<file path="config.mk">
export PLATFORM = asap7
export DESIGN_NAME = fetch_sequencer
export DESIGN_NICKNAME = d
export VERILOG_FILES = /design/src/rtl/fetch_sequencer.sv
export SDC_FILE = /design/constraint.sdc
export NUM_CORES = 1
export LEC_CHECK = 0
export ABC_AREA = 1
export BUFFER_PORTS_ARGS = -buffer_cell BUFx2_ASAP7_75t_R
export CAP_MARGIN = 30
export CORE_AREA = 1.2 1.2 21.2 21.4
export CORNER = TC
export DETAILED_ROUTE_END_ITERATION = 8
export DIE_AREA = 0 0 22.4 22.6
export GPL_ROUTABILITY_DRIVEN = 1
export PLACE_DENSITY_LB_ADDON = 0.05
export SLEW_MARGIN = 0
export SYNTH_ARGS = -nofsm -noshare
export SYNTH_HDL_FRONTEND = slang
export SYNTH_SLANG_ARGS = --single-unit
export TNS_END_PERCENT = 5
</file>
<file path="constraint.sdc">
# times in ps, capacitances in fF
create_clock -name clk -period 290 [get_ports clk]
set_clock_uncertainty 20 [all_clocks]
set_input_delay 58 -clock clk [delete_from_list [all_inputs] [get_ports clk]]
set_output_delay 58 -clock clk [all_outputs]
set_load 5 [all_outputs]
</file>
<file path="src/rtl/fetch_sequencer.sv">
// Fetch sequencer: owns the fetch PC and keeps at most one request in flight
// to instruction memory. Fetched words go into a 2-entry buffer toward decode.
// Branch/jump redirects from execute flush the buffer and drop any in-flight
// response.
// Optional build macro FETCH_PERF_CNT_EN adds the perf_fetched and
// perf_flushed event counters.
module fetch_sequencer #(
   parameter int              XLEN     = 32,
   parameter logic [XLEN-1:0] RESET_PC = '0
) (
   input  logic            clk,
   input  logic            reset,
   input  logic            redirect_valid,
   input  logic [XLEN-1:0] redirect_target,
   output logic            mem_req,
   output logic [XLEN-1:0] mem_addr,
   input  logic            mem_gnt,
   input  logic            mem_rvalid,
   input  logic [XLEN-1:0] mem_rdata,
   output logic            if_valid,
   input  logic            if_ready,
   output logic [XLEN-1:0] if_instr,
   output logic [XLEN-1:0] if_pc,
`ifdef FETCH_PERF_CNT_EN
   output logic [31:0]     perf_fetched,
   output logic [31:0]     perf_flushed,
`endif
   output logic            misalign_err
);

   // REQ may issue a request, WAIT owns one outstanding request,
   // DISCARD owes memory one response that must be thrown away.
   typedef enum logic [1:0] {ST_REQ, ST_WAIT, ST_DISCARD} state_t;

   state_t          state_q;
   logic [XLEN-1:0] pc_q;
   logic [XLEN-1:0] outstandingPc_q;
   logic [1:0]      count_q;
   logic [XLEN-1:0] headInstr_q;
   logic [XLEN-1:0] headPc_q;
   logic [XLEN-1:0] tailInstr_q;
   logic [XLEN-1:0] tailPc_q;

   logic [1:0]      count_d;
   logic [1:0]      countAfterPop;
   logic            pop;
   logic            push;
   logic            grant;
   logic            stillOutstanding;
   logic [XLEN-1:0] redirectPc;

   // The buffer head is visible to decode straight from the registers.
   // When the buffer is empty the head registers keep their last value.
   assign mem_addr = pc_q;
   assign if_valid = (count_q != 2'd0);
   assign if_instr = headInstr_q;
   assign if_pc    = headPc_q;

   // Handshake decode and flow control. mem_req cannot be registered: it has
   // to see this cycle's decode pop so that a full buffer can still issue
   // a request in the same cycle that decode frees a slot.
   always_comb begin
      pop              = 1'b0;
      countAfterPop    = count_q;
      mem_req          = 1'b0;
      grant            = 1'b0;
      push             = 1'b0;
      count_d          = count_q;
      stillOutstanding = 1'b0;
      redirectPc       = {redirect_target[XLEN-1:2], 2'b00};
      misalign_err     = 1'b0;

      pop              = (count_q != 2'd0) && if_ready;
      countAfterPop    = count_q - {1'b0, pop};
      mem_req          = !reset && (state_q == ST_REQ) && !redirect_valid && !countAfterPop[1];
      grant            = mem_req && mem_gnt;
      push             = (state_q == ST_WAIT) && mem_rvalid && !redirect_valid;
      count_d          = redirect_valid ? 2'd0 : (countAfterPop + {1'b0, push});
      stillOutstanding = (state_q != ST_REQ) && !mem_rvalid;
      misalign_err     = !reset && redirect_valid && (redirect_target[1:0] != 2'b00);
   end

   // FSM, fetch PC and the 2-entry buffer. A redirect beats everything else;
   // if a response is still owed we park in DISCARD to swallow it, but a
   // response arriving in the redirect cycle itself is simply ignored.
   always_ff @(posedge clk) begin
      if (reset) begin
         state_q         <= ST_REQ;
         pc_q            <= RESET_PC;
         outstandingPc_q <= '0;
         count_q         <= 2'd0;
         headInstr_q     <= '0;
         headPc_q        <= '0;
         tailInstr_q     <= '0;
         tailPc_q        <= '0;
      end else begin
         count_q <= count_d;

         if (pop && (count_q == 2'd2)) begin
            headInstr_q <= tailInstr_q;
            headPc_q    <= tailPc_q;
         end

         if (push) begin
            if (countAfterPop == 2'd0) begin
               headInstr_q <= mem_rdata;
               headPc_q    <= outstandingPc_q;
            end else begin
               tailInstr_q <= mem_rdata;
               tailPc_q    <= outstandingPc_q;
            end
         end

         if (redirect_valid) begin
            pc_q    <= redirectPc;
            state_q <= stillOutstanding ? ST_DISCARD : ST_REQ;
         end else begin
            case (state_q)
               ST_REQ: begin
                  if (grant) begin
                     outstandingPc_q <= pc_q;
                     pc_q            <= pc_q + XLEN'(4);
                     state_q         <= ST_WAIT;
                  end
               end
               ST_WAIT: begin
                  if (mem_rvalid) state_q <= ST_REQ;
               end
               ST_DISCARD: begin
                  if (mem_rvalid) state_q <= ST_REQ;
               end
               default: state_q <= ST_REQ;
            endcase
         end
      end
   end

`ifdef FETCH_PERF_CNT_EN
   // Event counters: decode handshakes, and work thrown away by redirects.
   // A response already owed in DISCARD was counted by the earlier redirect.
   always_ff @(posedge clk) begin
      if (reset) begin
         perf_fetched <= 32'd0;
         perf_flushed <= 32'd0;
      end else begin
         if (pop) perf_fetched <= perf_fetched + 32'd1;
         if (redirect_valid) begin
            perf_flushed <= perf_flushed + 32'(count_q) + ((state_q == ST_WAIT) ? 32'd1 : 32'd0);
         end
      end
   end
`endif

endmodule

</file>
==> out/metrics.cfg <==
[synthesis]
ys_seq_area_share_pct=40.02
ys_types=32
netlist.area_leader.share_pct=40.02
ys_warn_count=1
ys_ff_latch=190
avgSynthCellArea_um2=0.1286
synthArstFlopShare_pct=0
syn-cell-area_um2=138.5
yosysTopAreaCell=DFFHQNx1
ys_top_cells_by_area=DFFHQNx1, NAND2x1, AOI22x1, INVx1, OA211x2
synthTopCellsByCount=INVx1, DFFHQNx1, NAND2x1, NOR2x1
ys.flop_type=DFFHQNx1
synthCells=1077
synth.most_common_cell=INVx1

[clocking]
cts_sinks=190
cts_tree=done
path_clk_slew_ps=20
cts_buffer_depth=2
root_buffer=BUFx4
cts_max_level=4
cts-buffers-inserted=17
clock_latency_ps=89

[place]
dpl.hpwl_mm=2.555
place_congestion=0.5321
port_buffers=166
dpl.cell_count=1403

[setup_path]
startpoint_type=register
end_kind=output port
criticalPathCategory=register to output port
crit_fanout=2
cp.required_ps=212
reg2reg_from=state_q[0]
reg2reg_slack_ps=-6
r2r_end=if_pc[12]
cp.arrival_ps=229
worstRegToRegCells=8

[sta]
finalCritPeriodShare_pct=105.9
grt_setup_unrepaired=true
finalCriticalPeriod_ps=307.2
max_freq_ghz=3.255
worst_pin_slew_ps=144.1
finalSetupViolCount=60
worst_slack_ps=-17.20
final_max_slew_viol_count=0
hold_slack_ps=4.375
max-slew-margin-rel_pct=54.98
hold_viol_final=0

[job]
drv_cap=0

[detailed_routing]
routed_wl_mm=3.475
ant_nets=0
num_vias=10210
routedWlPerCell_um=2.211
dr.pass1.iters=4
drc=0
via_per_inst=6.497
drtIter0Drc=112

[finish]
diodes=0
final_nets=1481
drive_above_1_share_pct=43.47
layoutNonFillerInstCount=1572
utilization_pct=44.61
n_fill_cell=2110
areaGrowthSynthToFinish_pct=28.29

[power_and_ir_drop]
ir_drop_mv=3.800
p_per_area_nw_per_um2=9553
p_leak_nw=178.1
sequentialPowerShare_pct=47.5
power_switching_w=0.0004354
comb_power_share_pct=13.7
switching_share_pct=25.66
intPower_w=0.001261
p_total_w=0.001697
clkPwrFrac_pct=38.9

[global_route]
grt_max_degree=82
grt_util_all_layers_pct=8.261
grt_overflow=0
first_global_vias=9796
grt_pass1_wl_mm=5.303

[run_status]
status=finished with violations
violations=negative setup slack

[floorplan]
dieArea_um2=506.2
coreArea_um2=398.1
die_h_um=22.60
die_x_um=22.40
io-pin-count=169
rows=74
start_util_pct=34.78

[min_path]
hold_depth=6
min_from=redirect_target[31]
hold_end=mem_addr[31]
hp-class=input port to register

==> registers in the layout, indices dropped and copies added (netlist names) <==
register,cells
tailPc_q,30
mem_addr,30
state_q,2
if_instr,32
if_pc,32
outstandingPc_q,30
tailInstr_q,32
count_q,2
==> layout make-up <==
cell class	count	area [um2]	share of cell area, %
clock inverter	4	0.6124	0.3448
clock buffer	28	5.103	2.873
tie	2	0.08748	0.04925
sequential	190	55.43	31.21
inverter	201	9.667	5.442
tap	148	4.316	2.430
multi-input combinational	610	68.09	38.34
timing repair buffer	389	34.31	19.32
==> power groups by stage <==
| stage | registers, W | logic [W] | clock network (W) |
|---|---|---|---|
| 4_1_cts | 0.000807 | 0.000225 | 0.000669 |
| 6_report | 0.000806 | 0.000232 | 0.000659 |
| 2_1_floorplan | 0.000834 | 0.000124 | 0 |
| 5_1_grt | 0.000804 | 0.000243 | 0.000692 |
| 3_3_place_gp | 0.000834 | 0.000185 | 0 |
| 3_5_place_dp | 0.000834 | 0.000185 | 0 |
==> layout by cell type, fill, tap and decap left out, types with 2 or more instances in the layout <==
master and n:
INVx2 16, OA211x2 64, BUFx12f 2, DFFHQNx2 2
INVx3 14, AO21x1 8, OAI21x1 15, NAND2x2 6
NOR2x2 4, NAND3x1 26, INVx4 6, AOI21x1 47
AND3x1 3, BUFx6f 56, NOR2x1 73, BUFx4f 4
NAND2x1 150, OR3x1 4, BUFx3 73, INVx1 166
DFFHQNx1 188, OAI22x1 47, TIELOx1 2, BUFx4 2
BUFx10 22, AND2x2 10, XOR2x2 5, BUFx2 257
OA21x2 71, AOI22x1 71, AND4x1 3
==> worst max-delay path: stages, from the launching register on <==
cell	delay (ps)
DFFHQNx1	57
NAND2x1	21
BUFx3	24
NOR3x2	14
BUFx6f	24
==> repair_timing <==
action / CTS / global route
setup buffers: 6 / 10
endpoints found under the setup margin: 31 / 118
gates cloned: 0 / 1
pin swaps: 2 / 10
hold buffers: 112 / 9
gates resized for setup: 120 / 38
endpoints found under the hold margin: 96 / 9
==> metal layers <==
layer	vias to the layer above	wire length [um]	track usage, %
M1	4180	-	-
M2	5614	1511	19.03
M3	325	1715	17.14
M4	95	169	2.258
M5	0	78	1.577
M6	0	0	0
M7	-	0	0
==> kinds of logic (layout without fill, tap and decap cells) <==
family | Yosys count | in the layout | share of synthesized area [%]
AOI/OAI and AO/OA | 324 | 324 | 28.86
and+or+nand+nor | 281 | 281 | 19.57
buffers and inverters | 276 | 622 | 10.94
DFF | 190 | 190 | 40.02
xor gates and xnor gates | 5 | 5 | 0.5792
other | 1 | 2 | 0.03159
==> how the worst max path moves through the flow <==
stage / start / to / slack [ps] / cells past startpoint
4_1_cts: count_q[1] / mem_req / -24 / 3
3_3_place_gp: redirect_valid / tailInstr_q[21] / -10 / 9
3_5_place_dp: redirect_valid / tailPc_q[8] / -11 / 9
6_report: state_q[1] / mem_req / -17 / 4
5_1_grt: state_q[1] / mem_req / -30 / 4
2_1_floorplan: count_q[0] / outstandingPc_q[7] / 0.9 / 8
==> per-stage QoR <==
step,setup slack [ps],TNS (ps),area [um2]
after floorplan,0.9049,0,138.6
after global placement,-10.04,-754.8,158.1
after CTS,-23.62,-83.26,174.8
final,-17.20,-165.8,177.6
after detailed placement,-10.58,-853.3,158.1
after global routing,-30.33,-1241,177.6
Note: power is estimated with default switching activity, not from simulation.
